==> config.mk <==
export PLATFORM = asap7
export DESIGN_NAME = iter_sched_fix_case2
export DESIGN_NICKNAME = d
export VERILOG_FILES = /design/src/rtl/iter_sched_fix_case2_pkg.sv /design/src/rtl/iter_sched_fix_case2.sv
export SDC_FILE = /design/constraint.sdc
export NUM_CORES = 1
export LEC_CHECK = 0
export BUFFER_PORTS_ARGS = -buffer_cell BUFx2_ASAP7_75t_R
export CAP_MARGIN = 20
export CORE_MARGIN = 2
export CORE_UTILIZATION = 50
export CORNER = BC
export CTS_CLUSTER_DIAMETER = 30
export DETAILED_ROUTE_END_ITERATION = 7
export PLACE_DENSITY = 0.73
export SYNTH_ARGS = -nofsm -noshare
export SYNTH_HDL_FRONTEND = slang
export SYNTH_SLANG_ARGS = --single-unit
==> constraint.sdc <==
# times in ps, capacitances in fF
create_clock -name clk -period 260 [get_ports clk]
set_input_delay 52 -clock clk [delete_from_list [all_inputs] [get_ports clk]]
set_output_delay 52 -clock clk [all_outputs]
set_load 2 [all_outputs]
==> src/rtl/iter_sched_fix_case2_pkg.sv <==
// Shared definitions for the fix-case2 iteration scheduler.
// Contents: the FSM state encoding, the default J/A/ITER_W constants, and a
// small helper that flags a beat whose tlast disagrees with its position.
package iter_sched_fix_case2_pkg;

    localparam int J_DEF      = 14;  // alpha_final columns per iteration
    localparam int A_DEF      = 2;   // alpha beats per load / replay
    localparam int ITER_W_DEF = 8;   // iteration counter width

    typedef enum logic [2:0] {
        ST_IDLE     = 3'd0,
        ST_LOAD_EXT = 3'd1,
        ST_RUN      = 3'd2,
        ST_CLEAR    = 3'd3,
        ST_REPLAY   = 3'd4,
        ST_DONE     = 3'd5
    } state_t;

    // A beat is malformed when tlast is not asserted exactly on the final beat.
    function automatic logic tlast_mismatch(input logic tlast, input logic is_last);
        return tlast ^ is_last;
    endfunction

endpackage

==> src/rtl/iter_sched_fix_case2.sv <==
// Iteration scheduler for the alpha/cal_core decode loop.
// A run loads A initial-alpha beats from the external stream, then repeats
// (J columns of col_done -> clear cores -> replay A feedback-alpha beats)
// until the latched iteration count is reached, and finishes with a done pulse.
// Ports:
//   clk, rst_n                           clock, async active-low reset
//   start, max_iter                      run request and iteration count (0 => 1)
//   abort                                synchronous abort of the current run
//   ext_alpha_tvalid/tlast, _tready      external initial-alpha beats
//   fb_alpha_tvalid/tlast                feedback-alpha beats
//   col_done                             one pulse per finished column
//   alpha_sel, core_clr, fb_launch       core alpha mux, core clear, replay launch
//   iter_cnt, busy, done, err            status (all registered)
module iter_sched_fix_case2
    import iter_sched_fix_case2_pkg::*;
#(
    parameter int J      = J_DEF,
    parameter int A      = A_DEF,
    parameter int ITER_W = ITER_W_DEF
) (
    input  logic              clk,
    input  logic              rst_n,
    input  logic              start,
    input  logic [ITER_W-1:0] max_iter,
    input  logic              abort,
    input  logic              ext_alpha_tvalid,
    input  logic              ext_alpha_tlast,
    output logic              ext_alpha_tready,
    input  logic              fb_alpha_tvalid,
    input  logic              fb_alpha_tlast,
    input  logic              col_done,
    output logic              alpha_sel,
    output logic              core_clr,
    output logic              fb_launch,
    output logic [ITER_W-1:0] iter_cnt,
    output logic              busy,
    output logic              done,
    output logic              err
);

    localparam int BEAT_W = (A > 1) ? $clog2(A) : 1;
    localparam int COL_W  = (J > 1) ? $clog2(J) : 1;

    state_t              state_r, state_s;
    logic [BEAT_W-1:0]   beat_cnt_r, beat_cnt_s;
    logic [COL_W-1:0]    col_cnt_r, col_cnt_s;
    logic [ITER_W-1:0]   iter_cnt_r, iter_cnt_s;
    logic [ITER_W-1:0]   max_r, max_s;
    logic                err_r, err_s, err_hold_s;
    logic                abort_hit_s;
    logic                beat_last_s;
    logic                col_last_s;
    logic [ITER_W-1:0]   iter_inc_s;
    logic                beat_err_s;
    logic                stray_err_s;

    logic                ext_tready_r;
    logic                alpha_sel_r;
    logic                core_clr_r;
    logic                fb_launch_r;
    logic                busy_r;
    logic                done_r;

    assign abort_hit_s = abort && (state_r != ST_IDLE);
    assign beat_last_s = (beat_cnt_r == BEAT_W'(A - 1));
    assign col_last_s  = (col_cnt_r == COL_W'(J - 1));
    assign iter_inc_s  = iter_cnt_r + ITER_W'(1);

    // Malformed beats are still counted; only the error flag records them.
    assign beat_err_s =
        ((state_r == ST_LOAD_EXT) && ext_alpha_tvalid && tlast_mismatch(ext_alpha_tlast, beat_last_s)) ||
        ((state_r == ST_REPLAY)   && fb_alpha_tvalid  && tlast_mismatch(fb_alpha_tlast,  beat_last_s));

    // Column or feedback activity in the wrong state is dropped but flagged.
    assign stray_err_s = (col_done && (state_r != ST_RUN)) ||
                         (fb_alpha_tvalid && (state_r != ST_REPLAY));

    // Next-state and counter update logic; abort overrides every other event.
    always_comb begin
        state_s    = state_r;
        beat_cnt_s = beat_cnt_r;
        col_cnt_s  = col_cnt_r;
        iter_cnt_s = iter_cnt_r;
        max_s      = max_r;
        err_hold_s = err_r;
        if (abort_hit_s) begin
            state_s    = ST_IDLE;
            beat_cnt_s = '0;
            col_cnt_s  = '0;
        end else begin
            case (state_r)
                ST_IDLE: begin
                    if (start) begin
                        state_s    = ST_LOAD_EXT;
                        max_s      = (max_iter == '0) ? ITER_W'(1) : max_iter;
                        iter_cnt_s = '0;
                        beat_cnt_s = '0;
                        col_cnt_s  = '0;
                        err_hold_s = 1'b0;
                    end else begin
                        state_s = ST_IDLE;
                    end
                end
                ST_LOAD_EXT: begin
                    if (ext_alpha_tvalid) begin
                        if (beat_last_s) begin
                            beat_cnt_s = '0;
                            state_s    = ST_RUN;
                        end else begin
                            beat_cnt_s = beat_cnt_r + BEAT_W'(1);
                        end
                    end else begin
                        beat_cnt_s = beat_cnt_r;
                    end
                end
                ST_RUN: begin
                    if (col_done) begin
                        if (col_last_s) begin
                            col_cnt_s  = '0;
                            iter_cnt_s = iter_inc_s;
                            state_s    = (iter_inc_s == max_r) ? ST_DONE : ST_CLEAR;
                        end else begin
                            col_cnt_s = col_cnt_r + COL_W'(1);
                        end
                    end else begin
                        col_cnt_s = col_cnt_r;
                    end
                end
                ST_CLEAR: begin
                    state_s = ST_REPLAY;
                end
                ST_REPLAY: begin
                    if (fb_alpha_tvalid) begin
                        if (beat_last_s) begin
                            beat_cnt_s = '0;
                            state_s    = ST_RUN;
                        end else begin
                            beat_cnt_s = beat_cnt_r + BEAT_W'(1);
                        end
                    end else begin
                        beat_cnt_s = beat_cnt_r;
                    end
                end
                ST_DONE: begin
                    state_s = ST_IDLE;
                end
                default: begin
                    state_s = ST_IDLE;
                end
            endcase
        end
    end

    // Error flag is sticky; an aborted cycle records nothing new.
    always_comb begin
        err_s = err_r;
        if (abort_hit_s) begin
            err_s = err_r;
        end else begin
            err_s = err_hold_s | beat_err_s | stray_err_s;
        end
    end

    // State and counter registers.
    always_ff @(posedge clk or negedge rst_n) begin
        if (!rst_n) begin
            state_r    <= ST_IDLE;
            beat_cnt_r <= '0;
            col_cnt_r  <= '0;
            iter_cnt_r <= '0;
            max_r      <= '0;
            err_r      <= 1'b0;
        end else begin
            state_r    <= state_s;
            beat_cnt_r <= beat_cnt_s;
            col_cnt_r  <= col_cnt_s;
            iter_cnt_r <= iter_cnt_s;
            max_r      <= max_s;
            err_r      <= err_s;
        end
    end

    // Outputs are registered from the next state so they line up with it.
    always_ff @(posedge clk or negedge rst_n) begin
        if (!rst_n) begin
            ext_tready_r <= 1'b0;
            alpha_sel_r  <= 1'b0;
            core_clr_r   <= 1'b0;
            fb_launch_r  <= 1'b0;
            busy_r       <= 1'b0;
            done_r       <= 1'b0;
        end else begin
            ext_tready_r <= (state_s == ST_LOAD_EXT);
            alpha_sel_r  <= (state_s == ST_REPLAY);
            core_clr_r   <= (state_s == ST_CLEAR) || abort_hit_s;
            fb_launch_r  <= (state_s == ST_REPLAY) && (state_r == ST_CLEAR);
            busy_r       <= (state_s != ST_IDLE);
            done_r       <= (state_s == ST_DONE);
        end
    end

    assign ext_alpha_tready = ext_tready_r;
    assign alpha_sel        = alpha_sel_r;
    assign core_clr         = core_clr_r;
    assign fb_launch        = fb_launch_r;
    assign iter_cnt         = iter_cnt_r;
    assign busy             = busy_r;
    assign done             = done_r;
    assign err              = err_r;

endmodule

==> asap7_excerpts/config.mk <==
# Some lines of asap7/config.mk
# A value set with ?= is a default, which the design's own settings replace.
export DONT_USE_CELLS          = *x1p*_ASAP7* *xp*_ASAP7*
export DONT_USE_CELLS          += SDF* ICG*
export IO_PLACER_H             ?= M4
export IO_PLACER_V             ?= M5
export PLACE_DENSITY ?= 0.60
export MIN_ROUTING_LAYER       ?= M2
export MIN_CLK_ROUTING_LAYER   ?= M4
export MAX_ROUTING_LAYER       ?= M7
==> asap7_excerpts/tech.lef <==
# Some lines of asap7/lef/asap7_tech_1x_201209.lef
LAYER M2
  TYPE ROUTING ;
  DIRECTION HORIZONTAL ;
  WIDTH 0.018 ;
  PITCH 0.045 0.036 ;
END M2
LAYER M3
  TYPE ROUTING ;
  DIRECTION VERTICAL ;
  PITCH 0.036 ;
  WIDTH 0.018 ;
END M3
LAYER M4
  TYPE ROUTING ;
  DIRECTION HORIZONTAL ;
  PITCH 0.048 ;
  WIDTH 0.024 ;
END M4
LAYER M5
  TYPE ROUTING ;
  DIRECTION VERTICAL ;
  PITCH 0.048 ;
  WIDTH 0.024 ;
END M5
LAYER M6
  TYPE ROUTING ;
  DIRECTION HORIZONTAL ;
  PITCH 0.064 ;
  WIDTH 0.032 ;
END M6
LAYER M7
  TYPE ROUTING ;
  DIRECTION VERTICAL ;
  PITCH 0.064 ;
  WIDTH 0.032 ;
  TYPE ROUTING ;
  DIRECTION VERTICAL ;
END M7
# Some lines of asap7/lef/asap7sc7p5t_28_R_1x_220121a.lef
SITE asap7sc7p5t
  CLASS CORE ;
  SIZE 0.054 BY 0.270 ;
END asap7sc7p5t
==> asap7_excerpts/setRC.tcl <==
# Some lines of asap7/setRC.tcl
# Resistance in kohm and capacitance in fF, per um of wire. Final timing uses extracted values instead.
set_layer_rc -layer M2 -resistance 4.62311E-02 -capacitance 1.84542E-01
set_layer_rc -layer M3 -resistance 3.63251E-02 -capacitance 1.53955E-01
set_layer_rc -layer M4 -resistance 2.03083E-02 -capacitance 1.89434E-01
set_layer_rc -layer M5 -resistance 1.93005E-02 -capacitance 1.71593E-01
set_layer_rc -layer M6 -resistance 1.18619E-02 -capacitance 1.76146E-01
set_layer_rc -layer M7 -resistance 1.25311E-02 -capacitance 1.47030E-01
set_wire_rc -signal -resistance 3.23151E-02 -capacitance 1.73323E-01
set_wire_rc -clock -resistance 5.13971E-02 -capacitance 1.44549E-01
==> asap7_excerpts/cells.lib <==
/* Excerpt of the cell library that the flow read, with its values unchanged. Cells: for some kinds
   of gate, the type with the most instances after synthesis of run 1. Some cells of the worst setup
   path after layout of run 1 are included. Some of that path's arcs have their delay table, with
   only the index points near the path's slews and loads. Of an arc's conditions, only those that
   set its delay on the path are kept. Further tables are examples, with their first few index
   points only. All files have the units and conditions of the first. Everything else is left out.
   */
/* asap7/lib/NLDM/asap7sc7p5t_AO_RVT_FF_nldm_211120.lib.gz */
library (asap7sc7p5t_AO_RVT_FF_nldm_211120) {
  delay_model : table_lookup;
  capacitive_load_unit (1,ff);
  leakage_power_unit : "1pW";
  time_unit : "1ps";
  voltage_unit : "1V";
  nom_temperature : 0;
  nom_voltage : 0.77;
  operating_conditions (PVT_0P77V_0C) {
    process : 1;
    temperature : 0;
    voltage : 0.77;
  }
  lu_table_template (delay_template_7x7_x1) {
    variable_1 : input_net_transition;
    variable_2 : total_output_net_capacitance;
  }
  power_lut_template (power_template_7x7_x1) {
    variable_1 : input_transition_time;
    variable_2 : total_output_net_capacitance;
  }
  cell (AO21x1_ASAP7_75t_R) {
    area : 0.08748;
    leakage_power () {
      value : 82.0151;
    }
    pin (Y) {
      direction : output;
      function : "(A1 * A2) + (B)";
      internal_power () {
        related_pin : "B";
        when : "(!A1 * !A2)";
        rise_power (power_template_7x7_x1) {
          index_1 ("5, 10, 20");
          index_2 ("0.72, 1.44, 2.88");
          values ( \
            "0.124563, 0.130423, 0.135505", \
            "0.118582, 0.123404, 0.128664", \
            "0.11508, 0.119451, 0.125006" \
          );
        }
      }
    }
    pin (A1) {
      direction : input;
      capacitance : 0.620008;
    }
    pin (A2) {
      direction : input;
      capacitance : 0.634173;
    }
    pin (B) {
      direction : input;
      capacitance : 0.634463;
    }
  }
  cell (AO22x1_ASAP7_75t_R) {
    area : 0.13122;
    pin (Y) {
      direction : output;
      function : "(A1 * A2) + (B1 * B2)";
      timing () {
        related_pin : "B2";
        timing_sense : positive_unate;
        timing_type : combinational;
        when : "(!A1 * A2 * B1)";
        cell_fall (delay_template_7x7_x1) {
          index_1 ("5, 10");
          index_2 ("1.44, 2.88, 5.76");
          values ( \
            "19.5608, 23.5305, 30.638", \
            "20.8743, 24.8632, 31.9688" \
          );
        }
      }
    }
    pin (A1) {
      direction : input;
      capacitance : 0.415121;
    }
    pin (A2) {
      direction : input;
      capacitance : 0.451093;
    }
    pin (B1) {
      direction : input;
      capacitance : 0.439486;
    }
    pin (B2) {
      direction : input;
      capacitance : 0.466129;
    }
  }
}
/* asap7/lib/NLDM/asap7sc7p5t_INVBUF_RVT_FF_nldm_220122.lib.gz */
library (asap7sc7p5t_INVBUF_RVT_FF_nldm_211120) {
  cell (INVx1_ASAP7_75t_R) {
    area : 0.04374;
    leakage_power () {
      value : 32.6162;
    }
    pin (Y) {
      direction : output;
      function : "!A";
    }
    pin (A) {
      direction : input;
      capacitance : 0.683716;
    }
  }
}
/* asap7/lib/NLDM/asap7sc7p5t_OA_RVT_FF_nldm_211120.lib.gz */
library (asap7sc7p5t_OA_RVT_FF_nldm_211120) {
  lu_table_template (delay_template_7x7_x1) {
    variable_1 : input_net_transition;
    variable_2 : total_output_net_capacitance;
  }
  cell (OAI21x1_ASAP7_75t_R) {
    area : 0.11664;
    pin (Y) {
      direction : output;
      function : "(!A1 * !A2) + (!B)";
      timing () {
        related_pin : "A1";
        timing_sense : negative_unate;
        timing_type : combinational;
        cell_rise (delay_template_7x7_x1) {
          index_1 ("10, 20, 40, 80");
          index_2 ("0.72, 1.44");
          values ( \
            "9.12952, 11.0154", \
            "11.6419, 13.9745", \
            "15.0582, 18.0923", \
            "19.9028, 23.8258" \
          );
        }
      }
    }
    pin (A1) {
      direction : input;
      capacitance : 1.23921;
    }
    pin (A2) {
      direction : input;
      capacitance : 1.07892;
    }
    pin (B) {
      direction : input;
      capacitance : 1.37889;
    }
  }
}
/* asap7/lib/NLDM/asap7sc7p5t_SIMPLE_RVT_FF_nldm_211120.lib.gz */
library (asap7sc7p5t_SIMPLE_RVT_FF_nldm_250407) {
  lu_table_template (delay_template_7x7) {
    variable_1 : input_net_transition;
    variable_2 : total_output_net_capacitance;
  }
  cell (AND2x2_ASAP7_75t_R) {
    area : 0.08748;
    pin (Y) {
      direction : output;
      function : "(A * B)";
      timing () {
        related_pin : "B";
        timing_sense : positive_unate;
        timing_type : combinational;
        cell_fall (delay_template_7x7) {
          index_1 ("10, 20");
          index_2 ("1.44, 2.88");
          values ( \
            "15.5715, 17.8149", \
            "18.7696, 20.9977" \
          );
        }
      }
    }
    pin (A) {
      direction : input;
      capacitance : 0.565527;
    }
    pin (B) {
      direction : input;
      capacitance : 0.577011;
    }
  }
  cell (AND3x1_ASAP7_75t_R) {
    area : 0.08748;
    cell_leakage_power : 64.4823;
    leakage_power () {
      value : 64.4823;
    }
    pin (Y) {
      direction : output;
      function : "(A * B * C)";
    }
    pin (A) {
      direction : input;
      capacitance : 0.653322;
    }
    pin (B) {
      direction : input;
      capacitance : 0.612447;
    }
    pin (C) {
      direction : input;
      capacitance : 0.645417;
    }
  }
  cell (OR5x1_ASAP7_75t_R) {
    area : 0.11664;
    pin (Y) {
      direction : output;
      function : "(A) + (B) + (C) + (D) + (E)";
      timing () {
        related_pin : "E";
        timing_sense : positive_unate;
        timing_type : combinational;
        cell_fall (delay_template_7x7) {
          index_1 ("40, 80, 160");
          index_2 ("5.76, 11.52");
          values ( \
            "53.0345, 67.7755", \
            "56.4203, 71.3412", \
            "61.2829, 76.4368" \
          );
        }
      }
    }
    pin (A) {
      direction : input;
      capacitance : 0.56734;
    }
    pin (B) {
      direction : input;
      capacitance : 0.522478;
    }
    pin (C) {
      direction : input;
      capacitance : 0.520474;
    }
    pin (D) {
      direction : input;
      capacitance : 0.52088;
    }
    pin (E) {
      direction : input;
      capacitance : 0.561649;
    }
  }
  cell (XNOR2x2_ASAP7_75t_R) {
    area : 0.16038;
    cell_leakage_power : 154.365;
    leakage_power () {
      value : 154.365;
    }
    pin (Y) {
      direction : output;
      function : "(A * B) + (!A * !B)";
    }
    pin (A) {
      direction : input;
      capacitance : 1.08224;
    }
    pin (B) {
      direction : input;
      capacitance : 1.01434;
    }
  }
}
/* asap7/lib/NLDM/asap7sc7p5t_SEQ_RVT_FF_nldm_220123.lib */
library (asap7sc7p5t_SEQ_RVT_FF_nldm_220123) {
  lu_table_template (delay_template_7x7) {
    variable_1 : input_net_transition;
    variable_2 : total_output_net_capacitance;
  }
  power_lut_template (passive_power_template_7x1) {
    variable_1 : input_transition_time;
  }
  cell (DFFASRHQNx1_ASAP7_75t_R) {
    area : 0.37908;
    leakage_power () {
      value : 190.671;
    }
    pin (QN) {
      direction : output;
      function : "IQN";
      timing () {
        related_pin : "CLK";
        timing_sense : non_unate;
        timing_type : rising_edge;
        cell_fall (delay_template_7x7) {
          index_1 ("20, 40");
          index_2 ("5.76, 11.52");
          values ( \
            "60.73, 76.2625", \
            "64.8754, 80.4174" \
          );
        }
      }
    }
    pin (CLK) {
      direction : input;
      capacitance : 0.503152;
      internal_power () {
        when : "(!D * !RESETN * !SETN * !QN)";
        rise_power (passive_power_template_7x1) {
          index_1 ("5, 10, 20");
          values ( \
            "0.3345, 0.32966, 0.324972" \
          );
        }
      }
    }
    pin (D) {
      direction : input;
      capacitance : 0.623429;
    }
    pin (RESETN) {
      direction : input;
      capacitance : 0.802909;
    }
    pin (SETN) {
      direction : input;
      capacitance : 1.16446;
    }
    ff (IQN,IQNN) {
      clear : "!SETN";
      clocked_on : "CLK";
      next_state : "!D";
      preset : "!RESETN";
    }
  }
}
=== Yosys cells after proc, flatten, opt, wreduce, memory -nomap -nowiden ===
Index checks and enable logic that the tools add are counted.
W data, S select, Z words.

* Memories kept: 0
* Word-level logic and storage cells: 89
* Output and inout port bits: 15
* Input port bits: 17
* Bits in latches: 0
* Bits in writable memories: 0
* Bits in read-only memories: 0
* Register bits after elaboration: 31

* Eq/ne operators: 19
* Order comparisons: 0
* Shift operators: 0
* Reductions and logical operators: 22
* $add $sub $neg: 3
* Multiplexer cells: 28
* Multipliers: 0
* Div/mod/pow operators: 0
* Bitwise operators: 5

{| class="wikitable"
|+ Operator list
! operator !! count
|-
| $mux W8 || 4
|-
| $mux W3 || 7
|-
| $mux W4 || 4
|-
| $pmux W8 S2 || 1
|-
| $ne A3 B3 Y1 const B || 5
|-
| $pmux W3 S5 || 1
|-
| $eq A3 B2 Y1 const B || 3
|-
| $eq A3 B3 Y1 const B || 3
|-
| $mux W1 || 9
|-
| $reduce_bool A3 Y1 || 3
|-
| $add A8 B1 Y8 const B || 1
|-
| $eq A8 B8 Y1 || 1
|-
| $logic_and A1 B1 Y1 || 8
|-
| $logic_not A8 Y1 || 1
|-
| $pmux W4 S2 || 1
|-
| $eq A3 B1 Y1 const B || 2
|-
| $ne A2 B2 Y1 const B || 3
|-
| $reduce_and A3 Y1 || 2
|-
| $reduce_and A5 Y1 || 1
|-
| $add A4 B1 Y4 const B || 1
|-
| $eq A4 B4 Y1 const B || 1
|-
| $reduce_and A4 Y1 || 1
|-
| $reduce_bool A4 Y1 || 1
|-
| $logic_not A3 Y1 || 1
|-
| other kinds (8) || 12
|}

=== Logic depth before layout (Yosys ltp) ===
Gate-level depths: netlist of run 1.

* Word-level depth: 9
* Gate-level depth with buffers: 8
* Depth with buffers taken out: 6

=== Worst setup path before layout of run 1 ===
Ideal clock, no wire load.

* Path type: flip-flop to flip-flop
* Start point: register state_r[1]
* End point: register col_cnt_r[3]
* Cell stages (with the launch flop): 9
* Path slack: 47.4 ps
* Library setup time: 14.6 ps
* Arrival: 198.0 ps
* Data required time: 245.4 ps
* Path buffers: 2
* Period minus slack after synthesis: 212.6 ps
* Cell sequence: DFFASRHQNx1 BUFx4f AND3x2 OR2x2 BUFx4f OA211x2 OR4x1 XNOR2x1 AND2x2

* Cells in the longest elaborated chain, start to end: 4
* Elaborated cells on any way between the ends: 10
* Those cells by class: 3 x eq/ne; 2 x mux; 5 x reduce/logical

{| class="wikitable"
|+ RTL lines
! element !! RTL line !! text
|-
| from (decl) || iter_sched_fix_case2.sv:44 || <nowiki>state_t state_r, state_s;</nowiki>
|-
| from (signal assigned) || iter_sched_fix_case2.sv:174 || <nowiki>state_r <= state_s;</nowiki>
|-
| $reduce_bool A3 Y1 || iter_sched_fix_case2.sv:64 || <nowiki>assign abort_hit_s = abort && (state_r != ST_IDLE);</nowiki>
|-
| $logic_and A1 B1 Y1 || iter_sched_fix_case2.sv:64 ||
|-
| $ne A3 B3 Y1 (no source line) / $reduce_bool A3 Y1 (equally long branches) || n/a ||
|-
| $reduce_and A3 Y1 (no source line) || n/a ||
|-
| to (signal assigned) || iter_sched_fix_case2.sv:176 || <nowiki>col_cnt_r <= col_cnt_s;</nowiki>
|-
| to (decl) || iter_sched_fix_case2.sv:46 || <nowiki>logic [COL_W-1:0] col_cnt_r, col_cnt_s;</nowiki>
|}

Parallel ways exist; a longest one is shown, timed or not.
A chain may end at the register's enable or synchronous reset.

=== Worst setup path in the final report of run 1 ===
* Start point: register iter_cnt_r[0] (netlist: iter_cnt[0])
* End point: register core_clr_r (netlist: core_clr)

* Cells in the longest elaborated chain, start to end: 9

{| class="wikitable"
|+ RTL lines
! element !! RTL line !! text
|-
| from (decl) || iter_sched_fix_case2.sv:47 || <nowiki>logic [ITER_W-1:0] iter_cnt_r, iter_cnt_s;</nowiki>
|-
| from (signal assigned) || iter_sched_fix_case2.sv:177 || <nowiki>iter_cnt_r <= iter_cnt_s;</nowiki>
|-
| $add A8 B1 Y8 || iter_sched_fix_case2.sv:67 || <nowiki>assign iter_inc_s = iter_cnt_r + ITER_W'(1);</nowiki>
|-
| $eq A8 B8 Y1 || iter_sched_fix_case2.sv:121 || <nowiki>state_s = (iter_inc_s == max_r) ? ST_DONE : ST_CLEAR;</nowiki>
|-
| $mux W3 || iter_sched_fix_case2.sv:121 ||
|-
| $mux W3 || iter_sched_fix_case2.sv:118 || <nowiki>if (col_last_s) begin</nowiki>
|-
| $mux W3 || iter_sched_fix_case2.sv:117 || <nowiki>if (col_done) begin</nowiki>
|-
| $pmux W3 S5 || iter_sched_fix_case2.sv:91 || <nowiki>case (state_r)</nowiki>
|-
| $mux W3 || iter_sched_fix_case2.sv:86 || <nowiki>if (abort_hit_s) begin</nowiki>
|-
| $eq A3 B2 Y1 || iter_sched_fix_case2.sv:195 || <nowiki>core_clr_r <= (state_s == ST_CLEAR) || abort_hit_s;</nowiki>
|-
| $logic_or A1 B1 Y1 || iter_sched_fix_case2.sv:195 ||
|-
| to (signal assigned) || iter_sched_fix_case2.sv:195 ||
|-
| to (decl) || iter_sched_fix_case2.sv:59 || <nowiki>logic core_clr_r;</nowiki>
|}

Every way passes these cells.

=== Cells and area after synthesis of run 1, for the excerpt's cell types ===
{| class="wikitable"
|+ Cells by type
! library cell !! count !! area of all instances (um2)
|-
| INVx1 || 32 || 1.400
|-
| DFFASRHQNx1 || 31 || 11.751
|-
| AO21x1 || 24 || 2.100
|-
| AND3x1 || 15 || 1.312
|-
| AND2x2 || 11 || 0.962
|-
| XNOR2x2 || 10 || 1.604
|-
| OAI21x1 || 8 || 0.933
|-
| AO22x1 || 2 || 0.262
|-
| OR5x1 || 1 || 0.117
|-
| types not in the excerpt (21) || 75 || 7.684
|-
| total || 209 || 28.125
|}

=== Cell delays on the worst setup path of the routed design of run 1 ===
Extracted parasitics: loads include the wires, and delays are computed at the effective capacitance, not at the whole load.

* Path type: flip-flop to flip-flop
* Clock arrival at the launching flip-flop: 37.2 ps

{| class="wikitable"
|+ Arcs
! library cell !! arc !! edges !! input wire delay (ps) !! slew at the input (ps) !! load (fF) !! cell delay (ps) !! arrival at the output (ps)
|-
| DFFASRHQNx1 || CLK to QN || rise to fall || 0.0 || 21.7 || 7.53 || 65.6 || 102.8
|-
| OR5x1 || E to Y || fall to fall || 0.6 || 50.8 || 6.80 || 56.0 || 159.3
|-
| OA21x2 || A2 to Y || fall to fall || 1.3 || 44.1 || 0.60 || 25.2 || 185.7
|-
| OA211x2 || A1 to Y || fall to fall || 0.0 || 7.2 || 1.47 || 22.8 || 208.6
|-
| AND2x2 || B to Y || fall to fall || 0.1 || 11.2 || 0.62 || 14.7 || 223.4
|-
| AO22x1 || B2 to Y || fall to fall || 0.0 || 5.2 || 3.16 || 24.2 || 247.7
|-
| OAI21x1 || A1 to Y || fall to rise || 0.2 || 20.3 || 0.67 || 11.5 || 259.4
|}

* Arrival: 259.4 ps
* Data required time: 283.0 ps
* Path slack: 23.6 ps

==> summary.md, run 1 <==
| Metric | Value |
|---|---|
| Sequential element share of the synthesized area | `41.8%` |
| Nets | `between 200 and 300` |
| Worst slew margin | `roughly 69%` |
| Hold WS | `roughly 25 ps` |
| Clock skew | `between 3 and 4 ps` |
| FF+latch area | `~12 µm²` |
| Cell Chain, Critical Path | `OR5x1 > OA21x2 > OA211x2 > AND2x2 > AO22x1 > OAI21x1` |
| Initial DRC Count | `between 70 and 80` |
| M4 routed WL | `around 57 µm` |
| Vias per cell | `approximately 6.3` |
| Number of CTS-inserted buffers | `5` |
| Final worst slack | `approximately 24 ps` |
| H-Tree Depth | `2` |
| Final Max Slew Viols | `0` |
| Core ar. | `roughly 54 µm²` |
| Fin cells | `roughly 330` |
| Synth area leaders | `DFFASRHQNx1, AO21x1, XNOR2x2, INVx1, AND3x1` |
| Chip width | `between 10 and 15 µm` |
| Longest Clk Path Bufs | `2` |
| Hold_buf cts | `0` |
| Clock net sink count | `31` |
| Final GP Congestion | `~0.54` |
| CP peak stage delay | `66 ps` |
| Worst path slowest cell | `DFFASRHQNx1` |
| Worst setup SP type | `register` |
| Initial Util | `between 50% and 60%` |
| Worst-skew pair later-pin latency | `~38 ps` |
| Static Leakage | `around 17 nW` |
| Fmax | `around 4.2 GHz` |
| Max Cap Viol | `0` |
| Drt total wl | `531 µm` |
| First-pass GRT wire length | `between 800 and 900 µm` |
| Synth unique cells | `30` |
| WL M3 | `~250 µm` |
| CP Max Fanout | `9` |
| Final Hold Fails | `0` |
| Clock power share | `16.7%` |
| Gates resized, CTS repair | `0` |
| Critical path arrival | `259 ps` |
| Seq pwr share | `32.3%` |
| Drt pass-1 iters | `2` |
| Synthesized cell area | `28.1 µm²` |
| Slew @ Worst Pin | `just under 100 ps` |
| WP buf/inv | `0` |
| DP HPWL | `approximately 420 µm` |
| Hold/Removal Path Class | `primary input to register` |
| Fill cells | `between 300 and 400` |
| Layout overhead on the synthesized area | `19.3%` |
| Most frequent cells after synthesis | `INVx1, DFFASRHQNx1, AO21x1, AND3x1, AND2x2` |
| Worst-path clk slew | `~23 ps` |
| Clock root buffer | `BUFx2` |
| Largest net degree at the start of global routing | `32` |
| Fraction of layout cells with a size suffix above 1 | `about 29%` |
| Synth Warn # | `1` |
| Period utilization | `between 90% and 100%` |
| Pwr dens | `23200 nW/µm²` |
| Worst EP required | `about 280 ps` |
| Post-synth top area share | `approximately two fifths` |
| Port bufs | `31` |
| Vias in the first global route | `1792` |
| Setup bufs post-CTS | `0` |
| Cells after Synth | `209` |
| Setup total negative slack | `0 ps` |
| Vias | `just over 2000` |
| All-Layer GR Usage | `under 10%` |
| N_diodes | `0` |
| Element type at the critical path end | `register` |
| Maximum vdd ir drop | `5.79 mV` |
| RSZ-0062 raised after global routing | `no` |
| Sw Share | `37.9%` |
| Logic pwr share | `approximately half` |
| Primary FF master, synth | `DFFASRHQNx1` |
| Site row count | `27` |
| Worst Setup Path Type | `register to register` |
| Drt wl/cell | `between 1.5 and 2 µm` |
| Grt ovf | `0` |
| Post-synth ARST share | `100%` |
| Number of remaining DRC errors | `0` |
| Top cell type by total area after synthesis | `DFFASRHQNx1` |
| Die ar. | `about 130 µm²` |
| Outcome | `completed` |
| Psw | `approximately 0.29 mW` |
| I/O pins | `32` |
| Placement Setup Slack | `30.7 ps` |
| Syn Area/Cell | `between 0.1 and 0.15 µm²` |
| Top-count cell post-synth | `INVx1` |
| Footprint of the multi-input gates | `around 14 µm²` |
| Top delay family on crit path | `compound AO/OA/AOI/OAI gates` |
| ANT nets after route | `0` |
| Placed Cells | `around 320` |
| Register bit total from synthesis | `31` |
| Die H | `between 10 and 15 µm` |
| CTS tree | `done` |
| Wire length on M2 | `approximately 210 µm` |
| Min cycle time layout | `between 200 and 250 ps` |
| Internal power | `~0.48 mW` |
| # setup viols final | `0` |
[through the flow]
step	power, mW	util, %	cell area [µm²]
finish	0.778	62.2	33.5
global route	0.804	62.2	33.5
CTS	0.779	62.2	33.5
detailed placement	0.652	60.8	32.8
global placement	0.648	60.8	32.8
floorplan	0.606	-	29.4
[per-layer routing]
| metal | vias to the layer above | share of wire [%] | GRT usage [%] |
|---|---|---|---|
| M1 | 800 | - | - |
| M4 | 22 | 11 | 2.02 |
| M5 | 0 | 4.0 | 1.95 |
| M2 | 1119 | 39 | 11.0 |
| M7 | - | 0 | 0 |
| M6 | 0 | 0 | 0 |
| M3 | 128 | 46 | 9.07 |
[logic make-up after synthesis]
kind of cell / after synthesis / synth area share, %
AND/OR/NAND/NOR: 73 / 23.8
AO/OA/AOI/OAI: 48 / 17.6
flip-flops: 31 / 41.8
other: 1 / 0.156
buffers and inverters: 41 / 7.98
XOR/XNOR: 15 / 8.61
[path summary, 6_finish.rpt]
check	startpoint	slack [ps]	depth (start not counted)	endpoint
worst max-delay path	iter_cnt[0]	24	6	core_clr
worst min-delay path	max_iter[2]	25	2	max_r[2]
worst max register to register	iter_cnt[0]	24	6	core_clr
worst min register to register	max_r[0]	43	1	max_r[0]
max in group asynchronous	rst_n	211	1	err
min in group asynchronous	rst_n	28	1	iter_cnt[3]
[flip-flops by register name, summed over array words and instances (netlist names)]
name	cells
alpha_sel	1
beat_cnt_r	1
busy	1
col_cnt_r	4
core_clr	1
done	1
err	1
ext_alpha_tready	1
fb_launch	1
iter_cnt	8
max_r	8
state_r	3
[layout by cell type (no fill, tap or decap), drive strengths merged, types with 2 or more instances in the layout]
master	count
AO21	24
AO32	2
XNOR2	11
OR3	7
AND2	11
XOR2	4
DFFASRHQN	31
AND4	8
AND3	16
TIEHI	31
OR4	7
OA21	6
AOI21	2
INV	32
OR2	2
AND5	2
NAND2	9
OA211	2
OAI21	8
AO22	2
NOR2	10
BUF	42
[worst reg2reg max path: cells and delay by family, from the launching register on]
kind | cells | stage delay [ps]
AOI/OAI and AO/OA | 4 | 85
DFF | 1 | 66
and+or+nand+nor | 2 | 71
[cell type report]
type,instances,share of cell area (%)
tie cells,31,4.04
multi-input cells,136,42.0
well taps,54,4.69
clock buffers,7,2.30
inverters,32,4.17
flip-flops and latches,31,35.0
repair buffers,35,7.78
[power groups by stage]
stage	Clock, mW	Sequential [mW]	Combinational [mW]
2_1_floorplan	0	0.243	0.362
3_3_place_gp	0	0.256	0.392
3_5_place_dp	0	0.256	0.396
4_1_cts	0.131	0.252	0.396
5_1_grt	0.136	0.255	0.413
6_report	0.130	0.251	0.396
(Power assumes the default switching activity.)
==> run 2: changes to the inputs <==
- CORE_ASPECT_RATIO: default -> 2
- PLACE_DENSITY: 0.73 -> 0.7
- RECOVER_POWER: default -> 50
==> run 2 against run 1 <==
Against the previous run:
- final cell count up 6.4%
- critical endpoint unchanged
- clock power down 34%
- die area up 2.8%
- final area up 0.87%
- worst setup slack worse by 0.67 ps
- sequential share of layout area down 0.30 points
- sequential cell count unchanged
- core utilization up 0.76 points
- critical path depth unchanged
- fmax down 0.28%
- count of clock-buffer cells in the layout down 1
- largest cell class unchanged
- largest power group unchanged
- power down 5.3%
==> summary.md, run 2 (same netlist as run 1, synthesis figures left out) <==
| Metric | Value |
|---|---|
| Final worst slack | `about 23 ps` |
| Worst-path clk slew | `around 19 ps` |
| Total power draw | `0.737 mW` |
| Vias | `between 2000 and 2500` |
| Period utilization | `around nine tenths` |
| Grt ovf | `0` |
| Setup bufs post-CTS | `0` |
| # setup viols final | `0` |
| First-pass GRT wire length | `962 µm` |
| Worst slew margin | `just under 70%` |
| Static Leakage | `between 15 and 20 nW` |
| Clock skew | `approximately 2.7 ps` |
| Commonest cells after routing, fill and taps aside | `BUFx2, INVx1, DFFASRHQNx1, TIEHIx1, AO21x1` |
| Launch point of the worst reg-to-reg path | `iter_cnt[0]` |
| All-Layer GR Usage | `5.48%` |
| Final GP Congestion | `roughly 0.53` |
| Vias in the first global route | `1976` |
| Largest net degree at the start of global routing | `32` |
| Placed Area | `around 33 µm²` |
| Chip width | `9.30 µm` |
| Final Hold Fails | `0` |
| H-Tree Depth | `2` |
| Vias per cell | `5.84` |
| WP buf/inv | `0` |
| CP peak stage delay | `roughly 66 ps` |
| Fill cells | `between 300 and 400` |
| Maximum vdd ir drop | `between 8 and 9 mV` |
| DP HPWL | `about 480 µm` |
| Most common cell after layout, fill and taps aside | `BUFx2` |
| Finished Cell Area | `between 30 and 40 µm²` |
| Top delay family on crit path | `compound AO/OA/AOI/OAI gates` |
| Number of remaining DRC errors | `0` |
| Min cycle time layout | `about 240 ps` |
| Drt pass-1 iters | `2` |
| Critical path arrival | `259 ps` |
| Hold/Removal Path Class | `primary input to async pin` |
| Initial Util | `52.3%` |
| Layout overhead on the synthesized area | `20.3%` |
| Max Cap Viol | `0` |
| Final Util | `63.0%` |
| Hold_buf cts | `0` |
| Clock net sink count | `31` |
| Drt wl/cell | `around 1.7 µm` |
| Clock root buffer | `BUFx2` |
| CP Max Fanout | `9` |
| Core ar. | `roughly 54 µm²` |
| ANT nets after route | `0` |
| Gates resized, CTS repair | `0` |
| CTS tree | `done` |
| R2r worst-path depth | `6` |
| Fmax | `4.22 GHz` |
| Cell Chain, Critical Path | `OR5x1 > OA21x2 > OA211x2 > AND2x2 > AO22x1 > OAI21x1` |
| Worst EP required | `between 200 and 300 ps` |
| Worst-skew pair later-pin latency | `approximately 36 ps` |
| Initial DRC Count | `21` |
| Longest Clk Path Bufs | `2` |
| N_diodes | `0` |
| Worst Setup Path Type | `register to register` |
| Port bufs | `31` |
| Fraction of layout cells with a size suffix above 1 | `around 29%` |
| RR Endpoint | `core_clr` |
| Final Max Slew Viols | `0` |
| Flop-to-flop setup slack | `23 ps` |
| Drt total wl | `588 µm` |
| Element type at the critical path end | `register` |
| Site row count | `38` |
| Die ar. | `between 100 and 150 µm²` |
| Nets | `289` |
| Placement Setup Slack | `28.9 ps` |
| Pwr dens | `roughly 22000 nW/µm²` |
| Worst path slowest cell | `DFFASRHQNx1` |
| I/O pins | `32` |
| Worst setup SP type | `register` |
| Slew @ Worst Pin | `~100 ps` |
| RSZ-0062 raised after global routing | `no` |
| Outcome | `completed` |
| Die H | `around 15 µm` |
| Number of CTS-inserted buffers | `5` |
| Setup total negative slack | `0 ps` |
## run 2: area by class of cell
class,count,area (µm²),share of cell area [%]
multi-input cells,136,14.1,41.6
flip-flops and latches,31,11.8,34.7
repair buffers,35,2.61,7.71
well taps,76,2.22,6.55
inverters,32,1.40,4.14
tie cells,31,1.36,4.01
clock buffers,6,0.437,1.29
## run 2: layer usage
layer / share of wire (%) / up-vias / wire length, µm / global-route usage [%]
M2: 32 / 1116 / 188 / 9.45
M5: 3.9 / 0 / 23 / 2.17
M7: 0 / - / 0 / 0
M4: 5.4 / 22 / 32 / 1.74
M1: - / 799 / - / -
M6: 0 / 0 / 0 / 0
M3: 58 / 90 / 343 / 12.9
## run 2: per-stage QoR
step	hold slack [ps]	instances
6_report	27.3	347
5_1_grt	24.9	347
4_1_cts	26.6	347
3_5_place_dp	44.0	341
3_3_place_gp	43.9	341
2_1_floorplan	35.1	239
## run 2: worst max-delay path by stage
stage               cells after the start  slack, ps           end         from
finish                                  6         23      core_clr  iter_cnt[0]
global route                            6         19      core_clr  iter_cnt[0]
CTS                                     6         25      core_clr  iter_cnt[0]
detailed placement                      6         29      core_clr  iter_cnt[0]
global placement                        6         33      core_clr  iter_cnt[0]
floorplan                               8         47  col_cnt_r[3]   state_r[1]
## run 2: report_power, final
group | switching [mW] | total [mW] | leakage, nW | internal, mW
Combinational | 0.190 | 0.397 | 13.1 | 0.207
Clock | 0.0546 | 0.0854 | 0.261 | 0.0308
Sequential | 0.0486 | 0.254 | 3.32 | 0.206
Total | 0.293 | 0.737 | 16.6 | 0.444
